==> config.mk <==
export PLATFORM = asap7
export DESIGN_NAME = uart_tx_fifo_flat
export DESIGN_NICKNAME = d
export VERILOG_FILES = /design/src/rtl/uart_tx_fifo_if.sv /design/src/rtl/uart_tx_fifo.sv /design/src/flat_wrapper.sv
export SDC_FILE = /design/constraint.sdc
export NUM_CORES = 1
export LEC_CHECK = 0
export BUFFER_PORTS_ARGS = -buffer_cell BUFx2_ASAP7_75t_R
export CAP_MARGIN = 20
export CORE_MARGIN = 3
export CORE_UTILIZATION = 40
export CORNER = WC
export CTS_CLUSTER_DIAMETER = 5
export DETAILED_ROUTE_END_ITERATION = 8
export PLACE_DENSITY = 0.61
export SYNTH_ARGS = -nofsm -noshare
export SYNTH_HDL_FRONTEND = slang
export SYNTH_SLANG_ARGS = --single-unit
==> constraint.sdc <==
# times in ps, capacitances in fF
create_clock -name clk_i -period 1730 [get_ports clk_i]
set_input_delay 259.5 -clock clk_i [delete_from_list [all_inputs] [get_ports clk_i]]
set_output_delay 259.5 -clock clk_i [all_outputs]
set_load 10 [all_outputs]
==> src/rtl/uart_tx_fifo_if.sv <==
// uart_tx_fifo_if: CPU-side bus of the FIFO-buffered UART transmitter.
// Signals are suffixed from the transmitter's point of view:
//   wr_i       write strobe, pushes data_i when full_o=0
//   data_i     word to transmit
//   brk_i      break request (only with UART_TX_BREAK_EN)
//   full_o     FIFO holds FIFO_DEPTH words
//   empty_o    FIFO holds no words
//   count_o    FIFO occupancy
//   busy_o     frame (or break) in progress
//   overrun_o  sticky: a write hit a full FIFO
//   line_out_o serial output, idle high
// master: CPU / testbench side; slave: the transmitter.
interface uart_tx_fifo_if #(
    parameter int DATA_BITS  = 8,
    parameter int FIFO_DEPTH = 16
);
    localparam int CW = $clog2(FIFO_DEPTH) + 1;
    logic                 wr_i;
    logic [DATA_BITS-1:0] data_i;
    logic                 full_o;
    logic                 empty_o;
    logic [CW-1:0]        count_o;
    logic                 busy_o;
    logic                 overrun_o;
    logic                 line_out_o;
`ifdef UART_TX_BREAK_EN
    logic                 brk_i;
    modport master (output wr_i, data_i, brk_i,
                    input  full_o, empty_o, count_o, busy_o, overrun_o, line_out_o);
    modport slave  (input  wr_i, data_i, brk_i,
                    output full_o, empty_o, count_o, busy_o, overrun_o, line_out_o);
`else
    modport master (output wr_i, data_i,
                    input  full_o, empty_o, count_o, busy_o, overrun_o, line_out_o);
    modport slave  (input  wr_i, data_i,
                    output full_o, empty_o, count_o, busy_o, overrun_o, line_out_o);
`endif
endinterface

==> src/rtl/uart_tx_fifo.sv <==
// uart_tx_fifo: parametrised UART transmitter with internal baud divider and transmit FIFO.
// Ports:
//   clk_i  system clock, rising edge
//   rst_i  asynchronous active-high reset; aborts any frame and empties the FIFO
//   bus    uart_tx_fifo_if.slave (write strobe/data in; FIFO status, busy, overrun, line out)
// Frames: start bit, DATA_BITS data bits LSB first, optional parity, STOP_BITS stop bits,
// each bit CLK_FREQ/BAUD clocks. Queued words are sent back-to-back with no idle gap.
// Optional macro UART_TX_BREAK_EN adds bus.brk_i: in IDLE the line is held low while it is
// set, followed by at least one idle bit time before the next frame.
module uart_tx_fifo #(
    parameter int CLK_FREQ   = 50000000,
    parameter int BAUD       = 115200,
    parameter int DATA_BITS  = 8,
    parameter int PARITY     = 0,
    parameter int STOP_BITS  = 1,
    parameter int FIFO_DEPTH = 16
) (
    input logic         clk_i,
    input logic         rst_i,
    uart_tx_fifo_if.slave bus
);
    localparam int DIV = CLK_FREQ / BAUD;
    localparam int BW  = $clog2(DIV);
    localparam int AW  = $clog2(FIFO_DEPTH);
    localparam int CW  = AW + 1;
    localparam int IW  = $clog2(DATA_BITS);

    typedef enum logic [2:0] {IDLE, START, DATA, PAR, STOP} state_e;

    state_e               state_q;
    logic [DATA_BITS-1:0] mem_q [FIFO_DEPTH];
    logic [AW-1:0]        wr_ptr_q, rd_ptr_q;
    logic [CW-1:0]        count_q, count_d;
    logic                 full_q, empty_q, overrun_q;
    logic [BW-1:0]        baud_q;
    logic [IW-1:0]        idx_q;
    logic [DATA_BITS-1:0] sh_q, head;
    logic                 par_q, line_q, busy_q;
    logic                 push, pop, bit_end, brk_idle, brk_stop;

`ifdef UART_TX_BREAK_EN
    // brk_hold_q covers the break itself plus the idle bit that follows it
    logic brk_hold_q;
    assign brk_stop = bus.brk_i;
    assign brk_idle = bus.brk_i || brk_hold_q;
`else
    assign brk_stop = 1'b0;
    assign brk_idle = 1'b0;
`endif

    assign head    = mem_q[rd_ptr_q];
    assign bit_end = baud_q == BW'(DIV - 1);
    // Full test uses the registered flag, so a same-cycle pop never rescues a write
    assign push    = bus.wr_i && !full_q;
    // Pop from IDLE, or at the end of the last stop bit for a gap-free next frame
    assign pop     = !empty_q && ((state_q == IDLE && !brk_idle) ||
                     (state_q == STOP && bit_end && idx_q == IW'(STOP_BITS - 1) && !brk_stop));
    assign count_d = count_q + CW'(push) - CW'(pop);

    always_ff @(posedge clk_i)
        if (push) mem_q[wr_ptr_q] <= bus.data_i;

    always_ff @(posedge clk_i or posedge rst_i)
        if (rst_i) begin
            wr_ptr_q  <= '0;
            rd_ptr_q  <= '0;
            count_q   <= '0;
            full_q    <= 1'b0;
            empty_q   <= 1'b1;
            overrun_q <= 1'b0;
        end else begin
            if (push) wr_ptr_q <= wr_ptr_q + 1'b1;
            if (pop) rd_ptr_q <= rd_ptr_q + 1'b1;
            count_q   <= count_d;
            full_q    <= count_d == CW'(FIFO_DEPTH);
            empty_q   <= count_d == '0;
            if (bus.wr_i && full_q) overrun_q <= 1'b1;
        end

    always_ff @(posedge clk_i or posedge rst_i)
        if (rst_i) begin
            state_q <= IDLE;
            line_q  <= 1'b1;
            busy_q  <= 1'b0;
            baud_q  <= '0;
            idx_q   <= '0;
            sh_q    <= '0;
            par_q   <= 1'b0;
`ifdef UART_TX_BREAK_EN
            brk_hold_q <= 1'b0;
`endif
        end else if (pop) begin
            sh_q    <= head;
            par_q   <= (PARITY == 2) ? ^head : ~^head;
            line_q  <= 1'b0;
            busy_q  <= 1'b1;
            baud_q  <= '0;
            idx_q   <= '0;
            state_q <= START;
        end else begin
            baud_q <= bit_end ? '0 : baud_q + 1'b1;
            case (state_q)
                IDLE: begin
                    baud_q <= '0;
`ifdef UART_TX_BREAK_EN
                    if (bus.brk_i) begin
                        line_q     <= 1'b0;
                        busy_q     <= 1'b1;
                        brk_hold_q <= 1'b1;
                    end else if (brk_hold_q) begin
                        line_q <= 1'b1;
                        baud_q <= bit_end ? '0 : baud_q + 1'b1;
                        if (bit_end) begin
                            brk_hold_q <= 1'b0;
                            busy_q     <= 1'b0;
                        end
                    end else
`endif
                    begin
                        line_q <= 1'b1;
                        busy_q <= 1'b0;
                    end
                end
                START: if (bit_end) begin
                    line_q  <= sh_q[0];
                    sh_q    <= sh_q >> 1;
                    idx_q   <= '0;
                    state_q <= DATA;
                end
                DATA: if (bit_end) begin
                    if (idx_q == IW'(DATA_BITS - 1)) begin
                        idx_q   <= '0;
                        line_q  <= (PARITY != 0) ? par_q : 1'b1;
                        state_q <= (PARITY != 0) ? PAR : STOP;
                    end else begin
                        idx_q  <= idx_q + 1'b1;
                        line_q <= sh_q[0];
                        sh_q   <= sh_q >> 1;
                    end
                end
                PAR: if (bit_end) begin
                    line_q  <= 1'b1;
                    idx_q   <= '0;
                    state_q <= STOP;
                end
                STOP: if (bit_end) begin
                    if (idx_q == IW'(STOP_BITS - 1)) begin
                        line_q  <= 1'b1;
                        busy_q  <= 1'b0;
                        state_q <= IDLE;
                    end else
                        idx_q <= idx_q + 1'b1;
                end
                default: begin
                    line_q  <= 1'b1;
                    busy_q  <= 1'b0;
                    state_q <= IDLE;
                end
            endcase
        end

    assign bus.full_o     = full_q;
    assign bus.empty_o    = empty_q;
    assign bus.count_o    = count_q;
    assign bus.busy_o     = busy_q;
    assign bus.overrun_o  = overrun_q;
    assign bus.line_out_o = line_q;
endmodule

==> src/flat_wrapper.sv <==
// flat-port wrapper written by rule: the top's interface ports become plain ports
module uart_tx_fifo_flat 
#(
    parameter int CLK_FREQ   = 50000000,
    parameter int BAUD       = 115200,
    parameter int DATA_BITS  = 8,
    parameter int PARITY     = 0,
    parameter int STOP_BITS  = 1,
    parameter int FIFO_DEPTH = 16
)
  (clk_i, rst_i, bus_wr_i, bus_data_i, bus_full_o, bus_empty_o, bus_count_o, bus_busy_o, bus_overrun_o, bus_line_out_o);
  uart_tx_fifo_if #(.DATA_BITS(DATA_BITS), .FIFO_DEPTH(FIFO_DEPTH)) bus_i ();
  input logic clk_i;
  input logic rst_i;
  input wire logic [$bits(bus_i.wr_i)-1:0] bus_wr_i;
  input wire logic [$bits(bus_i.data_i)-1:0] bus_data_i;
  output wire logic [$bits(bus_i.full_o)-1:0] bus_full_o;
  output wire logic [$bits(bus_i.empty_o)-1:0] bus_empty_o;
  output wire logic [$bits(bus_i.count_o)-1:0] bus_count_o;
  output wire logic [$bits(bus_i.busy_o)-1:0] bus_busy_o;
  output wire logic [$bits(bus_i.overrun_o)-1:0] bus_overrun_o;
  output wire logic [$bits(bus_i.line_out_o)-1:0] bus_line_out_o;
  assign bus_i.wr_i = bus_wr_i;
  assign bus_i.data_i = bus_data_i;
  assign bus_full_o = bus_i.full_o;
  assign bus_empty_o = bus_i.empty_o;
  assign bus_count_o = bus_i.count_o;
  assign bus_busy_o = bus_i.busy_o;
  assign bus_overrun_o = bus_i.overrun_o;
  assign bus_line_out_o = bus_i.line_out_o;
  uart_tx_fifo #(.CLK_FREQ(CLK_FREQ), .BAUD(BAUD), .DATA_BITS(DATA_BITS), .PARITY(PARITY), .STOP_BITS(STOP_BITS), .FIFO_DEPTH(FIFO_DEPTH)) u_core (.clk_i(clk_i), .rst_i(rst_i), .bus(bus_i));
endmodule
==> asap7_excerpts/config.mk <==
# Excerpt of asap7/config.mk
# A value set with ?= is a default, which the design's own settings replace.
export DONT_USE_CELLS          = *x1p*_ASAP7* *xp*_ASAP7*
export DONT_USE_CELLS          += SDF* ICG*
export IO_PLACER_H             ?= M4
export IO_PLACER_V             ?= M5
export MIN_ROUTING_LAYER       ?= M2
export MIN_CLK_ROUTING_LAYER   ?= M4
export MAX_ROUTING_LAYER       ?= M7
==> asap7_excerpts/tech.lef <==
# Excerpt of asap7/lef/asap7_tech_1x_201209.lef
LAYER M1
  TYPE ROUTING ;
  DIRECTION VERTICAL ;
  PITCH 0.036 ;
  WIDTH 0.018 ;
END M1
LAYER M2
  TYPE ROUTING ;
  DIRECTION HORIZONTAL ;
  WIDTH 0.018 ;
  PITCH 0.045 0.036 ;
END M2
LAYER M3
  TYPE ROUTING ;
  DIRECTION VERTICAL ;
  PITCH 0.036 ;
  WIDTH 0.018 ;
END M3
LAYER M4
  TYPE ROUTING ;
  DIRECTION HORIZONTAL ;
  PITCH 0.048 ;
  WIDTH 0.024 ;
END M4
LAYER M5
  TYPE ROUTING ;
  DIRECTION VERTICAL ;
  PITCH 0.048 ;
  WIDTH 0.024 ;
END M5
LAYER M6
  TYPE ROUTING ;
  DIRECTION HORIZONTAL ;
  PITCH 0.064 ;
  WIDTH 0.032 ;
END M6
LAYER M7
  TYPE ROUTING ;
  DIRECTION VERTICAL ;
  PITCH 0.064 ;
  WIDTH 0.032 ;
  TYPE ROUTING ;
  DIRECTION VERTICAL ;
END M7
# Excerpt of asap7/lef/asap7sc7p5t_28_R_1x_220121a.lef
SITE asap7sc7p5t
  CLASS CORE ;
  SIZE 0.054 BY 0.270 ;
END asap7sc7p5t
==> asap7_excerpts/setRC.tcl <==
# Excerpt of asap7/setRC.tcl
# kohm/um and fF/um, for estimates until the routed wires are extracted.
set_layer_rc -layer M2 -resistance 4.62311E-02 -capacitance 1.84542E-01
set_layer_rc -layer M3 -resistance 3.63251E-02 -capacitance 1.53955E-01
set_layer_rc -layer M4 -resistance 2.03083E-02 -capacitance 1.89434E-01
set_layer_rc -layer M5 -resistance 1.93005E-02 -capacitance 1.71593E-01
set_layer_rc -layer M6 -resistance 1.18619E-02 -capacitance 1.76146E-01
set_layer_rc -layer M7 -resistance 1.25311E-02 -capacitance 1.47030E-01
set_wire_rc -signal -resistance 3.23151E-02 -capacitance 1.73323E-01
set_wire_rc -clock -resistance 5.13971E-02 -capacitance 1.44549E-01
==> asap7_excerpts/cells.lib <==
/* An excerpt, not the whole library; the values are those that the flow read. Cells: for some kinds
   of gate, the type with the most instances after synthesis. Some cells of the worst setup path
   after layout are included. Some of that path's arcs have their delay table, in full. The other
   tables are samples, cut to their first index points. Units and nominal conditions, the same in
   each file, are given once. Other cells, attributes and tables are omitted. */
/* asap7/lib/NLDM/asap7sc7p5t_AO_RVT_SS_nldm_211120.lib.gz */
library (asap7sc7p5t_AO_RVT_SS_nldm_211120) {
  delay_model : table_lookup;
  capacitive_load_unit (1,ff);
  leakage_power_unit : "1pW";
  time_unit : "1ps";
  voltage_unit : "1V";
  input_threshold_pct_fall : 50;
  input_threshold_pct_rise : 50;
  nom_temperature : 100;
  nom_voltage : 0.63;
  output_threshold_pct_fall : 50;
  output_threshold_pct_rise : 50;
  slew_lower_threshold_pct_fall : 10;
  slew_lower_threshold_pct_rise : 10;
  slew_upper_threshold_pct_fall : 90;
  slew_upper_threshold_pct_rise : 90;
  operating_conditions (PVT_0P63V_100C) {
    process : 1;
    temperature : 100;
    voltage : 0.63;
  }
  lu_table_template (delay_template_7x7_x1) {
    variable_1 : input_net_transition;
    variable_2 : total_output_net_capacitance;
  }
  cell (AO21x1_ASAP7_75t_R) {
    area : 0.08748;
    leakage_power () {
      value : 1595.57;
    }
    pin (Y) {
      direction : output;
      function : "(A1 * A2) + (B)";
      timing () {
        related_pin : "A2";
        timing_sense : positive_unate;
        timing_type : combinational;
        cell_rise (delay_template_7x7_x1) {
          index_1 ("5, 10, 20, 40, 80, 160, 320");
          index_2 ("0.72, 1.44, 2.88, 5.76, 11.52, 23.04, 46.08");
          values ( \
            "24.4655, 29.6977, 39.3113, 57.8986, 94.7772, 168.357, 315.449", \
            "25.9485, 31.1672, 40.7861, 59.387, 96.265, 169.87, 316.949", \
            "29.2245, 34.4322, 44.0687, 62.605, 99.4946, 173.092, 320.203", \
            "34.8006, 40.0565, 49.6817, 68.3356, 105.252, 178.875, 325.962", \
            "42.3147, 47.6701, 57.4692, 76.366, 113.337, 186.941, 334.056", \
            "53.1456, 58.6693, 68.5221, 87.3676, 124.479, 198.424, 345.4", \
            "67.5889, 73.6681, 83.787, 102.76, 139.896, 213.751, 361.178" \
          );
        }
      }
    }
    pin (A1) {
      direction : input;
      capacitance : 0.514506;
    }
    pin (A2) {
      direction : input;
      capacitance : 0.528252;
    }
    pin (B) {
      direction : input;
      capacitance : 0.529141;
    }
  }
}
/* asap7/lib/NLDM/asap7sc7p5t_SEQ_RVT_SS_nldm_220123.lib */
library (asap7sc7p5t_SEQ_RVT_SS_nldm_220123) {
  lu_table_template (delay_template_7x7) {
    variable_1 : input_net_transition;
    variable_2 : total_output_net_capacitance;
  }
  power_lut_template (passive_power_template_7x1) {
    variable_1 : input_transition_time;
  }
  cell (DFFASRHQNx1_ASAP7_75t_R) {
    area : 0.37908;
    pin (QN) {
      direction : output;
      function : "IQN";
      timing () {
        related_pin : "CLK";
        timing_sense : non_unate;
        timing_type : rising_edge;
        cell_rise (delay_template_7x7) {
          index_1 ("5, 10, 20, 40, 80, 160, 320");
          index_2 ("0.72, 1.44, 2.88, 5.76, 11.52, 23.04, 46.08");
          values ( \
            "75.4111, 83.5419, 97.0244, 119.339, 158.132, 232.379, 380.235", \
            "77.2531, 85.3986, 98.8772, 121.191, 159.987, 234.236, 382.081", \
            "80.9714, 89.1247, 102.605, 124.919, 163.711, 237.961, 385.814", \
            "87.9139, 96.0466, 109.524, 131.846, 170.7, 245.036, 392.446", \
            "98.813, 106.946, 120.426, 142.748, 181.592, 255.913, 403.476", \
            "114.235, 122.371, 135.837, 158.144, 196.988, 271.286, 418.959", \
            "135.732, 143.872, 157.338, 179.663, 218.5, 292.651, 440.443" \
          );
        }
      }
    }
    pin (CLK) {
      direction : input;
      capacitance : 0.433982;
    }
    pin (D) {
      direction : input;
      capacitance : 0.527811;
    }
    pin (RESETN) {
      direction : input;
      capacitance : 0.704025;
    }
    pin (SETN) {
      direction : input;
      capacitance : 1.02641;
    }
    ff (IQN,IQNN) {
      clear : "!SETN";
      clocked_on : "CLK";
      next_state : "!D";
      preset : "!RESETN";
    }
  }
  cell (DFFHQNx1_ASAP7_75t_R) {
    area : 0.2916;
    leakage_power () {
      value : 3148.24;
    }
    pin (QN) {
      direction : output;
      function : "IQN";
    }
    pin (CLK) {
      direction : input;
      capacitance : 0.446638;
      internal_power () {
        when : "(!D * !QN)";
        fall_power (passive_power_template_7x1) {
          index_1 ("5, 10, 20");
          values ( \
            "0.451302, 0.449199, 0.445102" \
          );
        }
      }
    }
    pin (D) {
      direction : input;
      capacitance : 0.524726;
    }
    ff (IQN,IQNN) {
      clocked_on : "CLK";
      next_state : "!D";
    }
  }
}
/* asap7/lib/NLDM/asap7sc7p5t_SIMPLE_RVT_SS_nldm_211120.lib.gz */
library (asap7sc7p5t_SIMPLE_RVT_SS_nldm_211120) {
  power_lut_template (power_template_7x7_x1) {
    variable_1 : input_transition_time;
    variable_2 : total_output_net_capacitance;
  }
  cell (NAND2x1_ASAP7_75t_R) {
    area : 0.08748;
    leakage_power () {
      value : 1019.9;
    }
    pin (Y) {
      direction : output;
      function : "(!A) + (!B)";
      internal_power () {
        related_pin : "B";
        rise_power (power_template_7x7_x1) {
          index_1 ("5, 10");
          index_2 ("0.72, 1.44");
          values ( \
            "0.154834, 0.159677", \
            "0.148475, 0.154539" \
          );
        }
      }
    }
    pin (A) {
      direction : input;
      capacitance : 0.924899;
    }
    pin (B) {
      direction : input;
      capacitance : 0.924444;
    }
  }
}
After elaboration in Yosys (flattened, before gate mapping)
Memories as Yosys holds them, arrays and structs flattened.
Index checks and enable logic that the tools add are counted.
{"block": "op_classes", "addsub": 6, "n_eq_ne": 18, "mux": 37, "reduce_logical": 20}
{"operator": "$mux 3", "count": 13}
{"operator": "$mux 8", "count": 4}
{"operator": "$mux 9", "count": 3}
{"operator": "$ne 3x1->1 const B", "count": 6}
{"operator": "$pmux 8 s2", "count": 1}
{"operator": "$pmux 3 s5", "count": 1}
{"operator": "$mux 1", "count": 12}
{"operator": "$reduce_and 5->1", "count": 2}
{"operator": "$add 9x1->9 const B", "count": 1}
{"operator": "$eq 9x9->1 const B", "count": 1}
{"operator": "$ne 3x2->1 const B", "count": 3}
{"operator": "$pmux 3 s3", "count": 1}
{"operator": "$add 4x1->4 const B", "count": 2}
{"operator": "$reduce_and 7->1", "count": 1}
{"operator": "$eq 3x2->1 const B", "count": 2}
{"operator": "$eq 3x3->1 const B", "count": 2}
{"operator": "$logic_not 3->1", "count": 2}
{"operator": "$add 5x1->5", "count": 1}
{"operator": "$eq 5x5->1 const B", "count": 1}
{"operator": "$logic_and 1x1->1", "count": 5}
{"operator": "$logic_not 5->1", "count": 1}
{"operator": "$sub 5x1->5", "count": 1}
{"operator": "$ne 2x1->1 const B", "count": 2}
{"operator": "$pmux 1 s4", "count": 1}
{"operator": "11 further kinds", "count": 12}
{"block": "word_totals", "reg_bits": 41, "mem_bits_rw": 128, "output_inout_bits": 10, "elab_cells": 94, "n_memories": 1}
{"name": "u_core.mem_q", "depth": 16, "width": 8, "rd": 1, "rd_clocked_by_memory_dff": 0, "wr": 1, "line": "uart_tx_fifo.sv:31", "text": "logic [DATA_BITS-1:0] mem_q [FIFO_DEPTH];"}

Logic depth before layout (Yosys ltp)
{"block": "logic_depth", "depth_word": 7, "depth_mapped": 15, "mapped_depth_nobuf": 13}

Worst setup path after synthesis
No wires, ideal clock.
{"block": "synth_timing", "kind": "register -> register", "startpoint": "reg u_core.idx_q[2]", "endpoint": "reg u_core.full_q (netlist: u_core.bus.full_o)", "setup_time_ps": 35.7, "t_arrival_ps": 653.1, "required_ps": 1694.3, "slack_ps": 1041.2, "path_stages_with_launch": 15, "period_less_slack_ps": 688.8, "cell_sequence": "DFFASRHQNx1 > AND3x1 > AND3x2 > AO21x1 > BUFx6f > AND2x4 > XNOR2x2 > NAND2x1 > FAx1 > INVx1 > OR4x1 > AND2x2 > XNOR2x2 > AND3x1 > AND3x1"}
{"block": "synth_via", "elab_chain_cells": 6}
{"item": "start: declaration", "line": "uart_tx_fifo.sv:36", "text": "logic [IW-1:0] idx_q;"}
{"item": "start signal: assignment", "line": "uart_tx_fifo.sv:136", "text": "idx_q <= idx_q + 1'b1;"}
{"item": "start signal: assignment", "line": "uart_tx_fifo.sv:152", "text": "idx_q <= idx_q + 1'b1;"}
{"item": "$logic_not 3->1", "line": "uart_tx_fifo.sv:57", "text": "(state_q == STOP && bit_end && idx_q == IW'(STOP_BITS - 1) && !brk_stop));"}
{"item": "$logic_and 1x1->1", "line": "uart_tx_fifo.sv:57"}
{"item": "$logic_or 1x1->1", "line": "uart_tx_fifo.sv:56", "text": "assign pop = !empty_q && ((state_q == IDLE && !brk_idle) ||"}
{"item": "$logic_and 1x1->1", "line": "uart_tx_fifo.sv:56"}
{"item": "$sub 5x1->5", "line": "uart_tx_fifo.sv:58", "text": "assign count_d = count_q + CW'(push) - CW'(pop);"}
{"item": "via u_core.count_d[4]", "line": "uart_tx_fifo.sv:33", "text": "logic [CW-1:0] count_q, count_d;"}
{"item": "$eq 5x5->1", "line": "uart_tx_fifo.sv:75", "text": "full_q <= count_d == CW'(FIFO_DEPTH);"}
{"item": "end signal: assignment", "line": "uart_tx_fifo.sv:75"}
{"item": "end: declaration", "line": "uart_tx_fifo.sv:34", "text": "logic full_q, empty_q, overrun_q;"}
The timed path passes the listed nets, and every way through them passes these cells.
A chain may end at the register's enable or synchronous reset.

Worst setup path after layout
{"block": "layout_timing", "startpoint": "reg u_core.idx_q[0]", "endpoint": "reg u_core.full_q (netlist: u_core.bus.full_o)"}
Same word-level chain as after synthesis.

Use of the excerpt's cells after synthesis
{"cell_type": "DFFHQNx1", "count": 128, "area_um2": 37.325}
{"cell_type": "NAND2x1", "count": 118, "area_um2": 10.323}
{"cell_type": "AO21x1", "count": 113, "area_um2": 9.885}
{"cell_type": "DFFASRHQNx1", "count": 41, "area_um2": 15.542}
{"cell_type": "types not in the excerpt (38)", "count": 530, "area_um2": 48.333}
{"cell_type": "all cells", "count": 930, "area_um2": 121.408}

Worst setup path after layout, arc by arc
Extracted parasitics: loads include the wires, and delays are computed at the effective capacitance, not at the whole load.
{"block": "layout_launch", "kind": "register -> register", "launch_clock_arrival_ps": 128.3}
{"cell_type": "DFFASRHQNx1", "pins": "CLK->QN", "edges": "rise->rise", "input_wire_delay_ps": 0.0, "in_slew_ps": 28.4, "load_cap_fF": 5.17, "arc_delay_ps": 123.0, "t_out_ps": 251.2}
{"cell_type": "AND3x1", "pins": "B->Y", "edges": "rise->rise", "input_wire_delay_ps": 0.5, "in_slew_ps": 96.1, "load_cap_fF": 1.58, "arc_delay_ps": 59.1, "t_out_ps": 310.9}
{"cell_type": "AND3x2", "pins": "C->Y", "edges": "rise->rise", "input_wire_delay_ps": 0.2, "in_slew_ps": 33.9, "load_cap_fF": 3.73, "arc_delay_ps": 57.0, "t_out_ps": 368.1}
{"cell_type": "AO21x1", "pins": "A2->Y", "edges": "rise->rise", "input_wire_delay_ps": 0.6, "in_slew_ps": 39.8, "load_cap_fF": 8.90, "arc_delay_ps": 87.5, "t_out_ps": 456.3}
{"cell_type": "AND2x4", "pins": "B->Y", "edges": "rise->rise", "input_wire_delay_ps": 1.7, "in_slew_ps": 138.8, "load_cap_fF": 3.95, "arc_delay_ps": 57.7, "t_out_ps": 515.6}
{"cell_type": "XNOR2x2", "pins": "B->Y", "edges": "rise->rise", "input_wire_delay_ps": 0.3, "in_slew_ps": 26.1, "load_cap_fF": 1.01, "arc_delay_ps": 37.3, "t_out_ps": 553.2}
{"cell_type": "NAND2x1", "pins": "B->Y", "edges": "rise->fall", "input_wire_delay_ps": 0.1, "in_slew_ps": 18.8, "load_cap_fF": 1.51, "arc_delay_ps": 17.2, "t_out_ps": 570.5}
{"cell_type": "FAx1", "pins": "CI->CON", "edges": "fall->rise", "input_wire_delay_ps": 0.1, "in_slew_ps": 27.3, "load_cap_fF": 2.21, "arc_delay_ps": 53.7, "t_out_ps": 624.2}
{"cell_type": "INVx1", "pins": "A->Y", "edges": "rise->fall", "input_wire_delay_ps": 0.1, "in_slew_ps": 94.4, "load_cap_fF": 0.61, "arc_delay_ps": 24.4, "t_out_ps": 648.8}
{"cell_type": "OR4x1", "pins": "D->Y", "edges": "fall->fall", "input_wire_delay_ps": 0.0, "in_slew_ps": 26.2, "load_cap_fF": 0.47, "arc_delay_ps": 58.5, "t_out_ps": 707.3}
{"cell_type": "AND2x2", "pins": "A->Y", "edges": "fall->fall", "input_wire_delay_ps": 0.0, "in_slew_ps": 20.0, "load_cap_fF": 0.90, "arc_delay_ps": 33.1, "t_out_ps": 740.4}
{"cell_type": "XNOR2x2", "pins": "B->Y", "edges": "fall->rise", "input_wire_delay_ps": 0.1, "in_slew_ps": 12.6, "load_cap_fF": 2.21, "arc_delay_ps": 47.4, "t_out_ps": 787.8}
{"cell_type": "AND3x1", "pins": "B->Y", "edges": "rise->rise", "input_wire_delay_ps": 0.1, "in_slew_ps": 25.1, "load_cap_fF": 0.64, "arc_delay_ps": 37.9, "t_out_ps": 825.8}
{"cell_type": "AND3x1", "pins": "C->Y", "edges": "rise->rise", "input_wire_delay_ps": 0.1, "in_slew_ps": 19.2, "load_cap_fF": 0.57, "arc_delay_ps": 36.1, "t_out_ps": 861.9}
{"block": "layout_path_end", "t_arrival_ps": 862.0, "required_ps": 1824.9, "slack_ps": 962.9}

==> parameters.txt <==
Parameter                              Value

STA
  Transition time at the pin with the least slew margin ... 256 ps
  Period utilisation layout ... 44.3%
  Max transition margin ... 19.9%
  Achievable clock frequency ... 1.30 GHz
  Final count of negative-setup-slack endpoints ... 0
  Final-report max-slew violation count ... 0
  Minimum hold slack ... 82.7 ps
  Fin crit period ... 767 ps
  Post-Route Setup TNS ... 0 ps
  Clock skew ... 9.20 ps
  RSZ-0062 raised after global routing ... false
  Final Hold Viols ... 0

Routing
  Post-DR vias/cell ... 7.36
  Total M4 wirelength after detailed routing ... 136 µm
  Total routed wire length on the M2 layer ... 1080 µm
  Wirelength, routed ... 2430 µm
  Count of antenna-violating nets left after detailed routing ... 0
  DRC viols ... 0
  Via count ... 7964
  WL/cell ... 2.25 µm
  DRT Pass-1 Iters ... 4
  Initial DRC Count ... 140
  Sum of M3 wire segment lengths after detailed routing ... 1170 µm

Setup path
  Most Frequent Cell on Critical Path ... AND3x1_ASAP7_75t_R
  Critical-path cell list ... AND3x1 -> AND3x2 -> AO21x1 -> AND2x4 -> XNOR2x2 -> NAND2x1 -> FAx1 -> INVx1 -> OR4x1 -> AND2x2 -> XNOR2x2 -> AND3x1 -> AND3x1
  Slowest stage cell, crit path ... DFFASRHQNx1_ASAP7_75t_R
  Data arrival at the endpoint of the critical path ... 862 ps
  Maximum fanout encountered on the critical timing path ... 9
  Element type at the critical path start ... flip-flop
  CP max stage delay ... 123 ps
  Type of the worst setup path ... reg -> reg
  Critical Path RT ... 1825 ps
  Worst Setup End Kind ... flip-flop

Global route
  Number of global-route vias before repair ... 6919
  First-pass GRT wire length ... 3710 µm
  Aggregate global-route resource usage ... 5.22%
  Overall overflow remaining after global route ... 0
  Pin count of the biggest net entering global routing ... 84

Clocking
  Number of gates resized after CTS ... 0
  Clock input transition at the sequential cells of the worst setup and hold paths ... 28 ps
  # hold bufs at CTS ... 0
  TritonCTS clock tree ... built
  Root buffer selected by CTS ... BUFx4_ASAP7_75t_R
  Source-to-sink clock delay at the later pin of the worst-skew pair ... 128 ps
  Longest Clk Path Bufs ... 2
  Maximum level of the CTS H-tree ... 4
  Post-CTS Setup Inserts ... 0
  Total clock sinks ... 169
  TritonCTS buffer count ... 17

Min path
  Hold Crit Class ... reg -> reg

Synthesis
  Mean area per synthesized cell ... 0.131 µm²
  Synth cell count leaders ... DFFHQNx1_ASAP7_75t_R, NAND2x1_ASAP7_75t_R, AO21x1_ASAP7_75t_R, INVx1_ASAP7_75t_R, NOR2x1_ASAP7_75t_R
  Synthesized instance count ... 930
  Summed instance area of the synthesized netlist ... 121 µm²
  Cell with the most instances after synthesis ... DFFHQNx1_ASAP7_75t_R
  Top FF cell, synth ... DFFHQNx1_ASAP7_75t_R
  Top area cells in the synthesized netlist ... DFFHQNx1_ASAP7_75t_R, DFFASRHQNx1_ASAP7_75t_R, NAND2x1_ASAP7_75t_R, AO21x1_ASAP7_75t_R, OA21x2_ASAP7_75t_R
  Total of flip-flops plus latches after synthesis ... 169
  Yosys cell types ... 42
  Synth Warn # ... 1
  Portion of the post-synthesis area used by sequential elements ... 43.5%
  Cell type with the highest aggregate area in the netlist ... DFFHQNx1_ASAP7_75t_R
  Share of Yosys cell area claimed by the top area cell type ... 30.7%
  Async set-reset flop share out of synthesis ... 24.3%

Final layout
  Net count reported at finish ... 955
  Fill count ... 1499
  Ant. Diodes ... 0
  Final instance count without filler cells ... 1082
  Post-synthesis to final-layout area growth ... 6.75%
  Core occupancy in the finished layout ... 43.8%
  Total area of multi-input combinational cells ... 59.3 µm²
  Area of all sequential standard cells ... 52.9 µm²
  Layout cell share with drive strength beyond 1 ... 23.7%

Die
  Starting utilization of the core area ... 41.0%
  Num ports ... 21
  Placeable core region ... 296 µm²
  Total number of placement rows ... 63
  Die width ... 23.4 µm
  Height of the die ... 23.4 µm
  Die Area ... 549 µm²

Placed design
  Half-perimeter wire length of the detailed placement result ... 1610 µm
  Buffers added on ports ... 20
  Placed cell count ... 1050
  Final GP Congestion ... 0.547

Power and ir drop
  Leak pwr ... 1.45 µW
  Maximum vdd ir drop ... 957 µV
  Total power after layout ... 397 µW
  Power density cells ... 3070 nW/µm²

Run
  Maximum Capacitance Violations ... 0

Outcome
  Run status ... finished, final reports clean
placed cells by master, fill, tap and decap left out, types with 9 or more instances in the layout:
| cell type | n |
|---|---|
| DFFHQNx1_ASAP7_75t_R | 128 |
| NAND2x1_ASAP7_75t_R | 118 |
| AO21x1_ASAP7_75t_R | 113 |
| INVx1_ASAP7_75t_R | 80 |
| NOR2x1_ASAP7_75t_R | 70 |
| OA21x2_ASAP7_75t_R | 61 |
| OA211x2_ASAP7_75t_R | 51 |
| DFFASRHQNx1_ASAP7_75t_R | 41 |
| TIEHIx1_ASAP7_75t_R | 41 |
| OR3x1_ASAP7_75t_R | 39 |
| AND3x1_ASAP7_75t_R | 37 |
| AND2x2_ASAP7_75t_R | 33 |
| BUFx2_ASAP7_75t_R | 25 |
| AND4x1_ASAP7_75t_R | 16 |
| BUFx10_ASAP7_75t_R | 16 |
| XNOR2x2_ASAP7_75t_R | 10 |
| AO32x1_ASAP7_75t_R | 9 |
final cells by class:
class                           instances  area share [%]
Clock inverter                         11            1.53
Timing Repair Buffer                   26            1.50
Multi-Input combinational cell        607            45.8
Tap cell                              126            2.83
Sequential cell                       169            40.8
Tie cell                               41            1.38
Inverter                               81            2.74
Clock buffer                           21            3.43
kinds of logic after synthesis:
group / count (synthesis) / synth area share [%]
xor gates and xnor gates: 12 / 1.60
adders and majority gates: 1 / 0.168
and+or+nand+nor: 334 / 24.8
other: 1 / 0.0360
buffers and inverters: 153 / 7.54
DFF: 169 / 43.5
AOI/OAI and AO/OA: 260 / 22.3
final timing paths:
| check | endpoint | cells past startpoint | slack, ps | from |
|---|---|---|---|---|
| worst max-delay path | u_core.bus.full_o$_DFF_PP0_ | 13 | 963 | u_core.idx_q[0]$_DFFE_PP0P_ |
| worst min-delay path | u_core.sh_q[4]$_DFFE_PP0P_ | 1 | 83 | u_core.sh_q[4]$_DFFE_PP0P_ |
| worst max register to register | u_core.bus.full_o$_DFF_PP0_ | 13 | 963 | u_core.idx_q[0]$_DFFE_PP0P_ |
| worst min register to register | u_core.sh_q[4]$_DFFE_PP0P_ | 1 | 83 | u_core.sh_q[4]$_DFFE_PP0P_ |
| max in group asynchronous | u_core.bus.empty_o$_DFF_PP1_ | 3 | 1358 | rst_i |
| min in group asynchronous | u_core.sh_q[1]$_DFFE_PP0P_ | 2 | 148 | rst_i |
per-stage QoR:
step,area (µm²),setup WS (ps)
floorplan,123,1041
global placement,123,978
detailed placement,123,969
CTS,130,964
global route,130,940
finish,130,963
registers in the layout, summed over array words and instances (netlist names):
signal and cells:
u_core.sh_q 8, u_core.bus.line_out_o 1, u_core.bus.empty_o 1, u_core.state_q 3
u_core.rd_ptr_q 4, u_core.bus.busy_o 1, u_core.wr_ptr_q 4, u_core.bus.count_o 5
u_core.mem_q 128, u_core.bus.overrun_o 1, u_core.bus.full_o 1, u_core.baud_q 9
u_core.idx_q 3
critical path: cells and delay by family, from the launching register on:
kind	cells	cell delay, ps
buf+inv	1	24
simple gates	8	357
fa+ha+maj	1	54
compound gates	1	87
flops	1	123
xor+xnor	2	85
power breakdown:
| part | internal (µW) | leakage [µW] | switching, µW | total (µW) |
|---|---|---|---|---|
| Clock | 45.8 | 0.113 | 38.2 | 84.2 |
| Sequential | 157 | 0.501 | 25.8 | 183 |
| Combinational | 68.9 | 0.840 | 60.3 | 130 |
metal layers:
metal | up-vias | track usage, % | share of wire (%)
M1 | 3120 | - | -
M2 | 4537 | 12.5 | 45
M3 | 267 | 10.3 | 48
M4 | 40 | 1.27 | 5.6
M5 | 0 | 1.18 | 1.8
M6 | 0 | 0 | 0
M7 | - | 0 | 0
(Power assumes the default switching activity.)
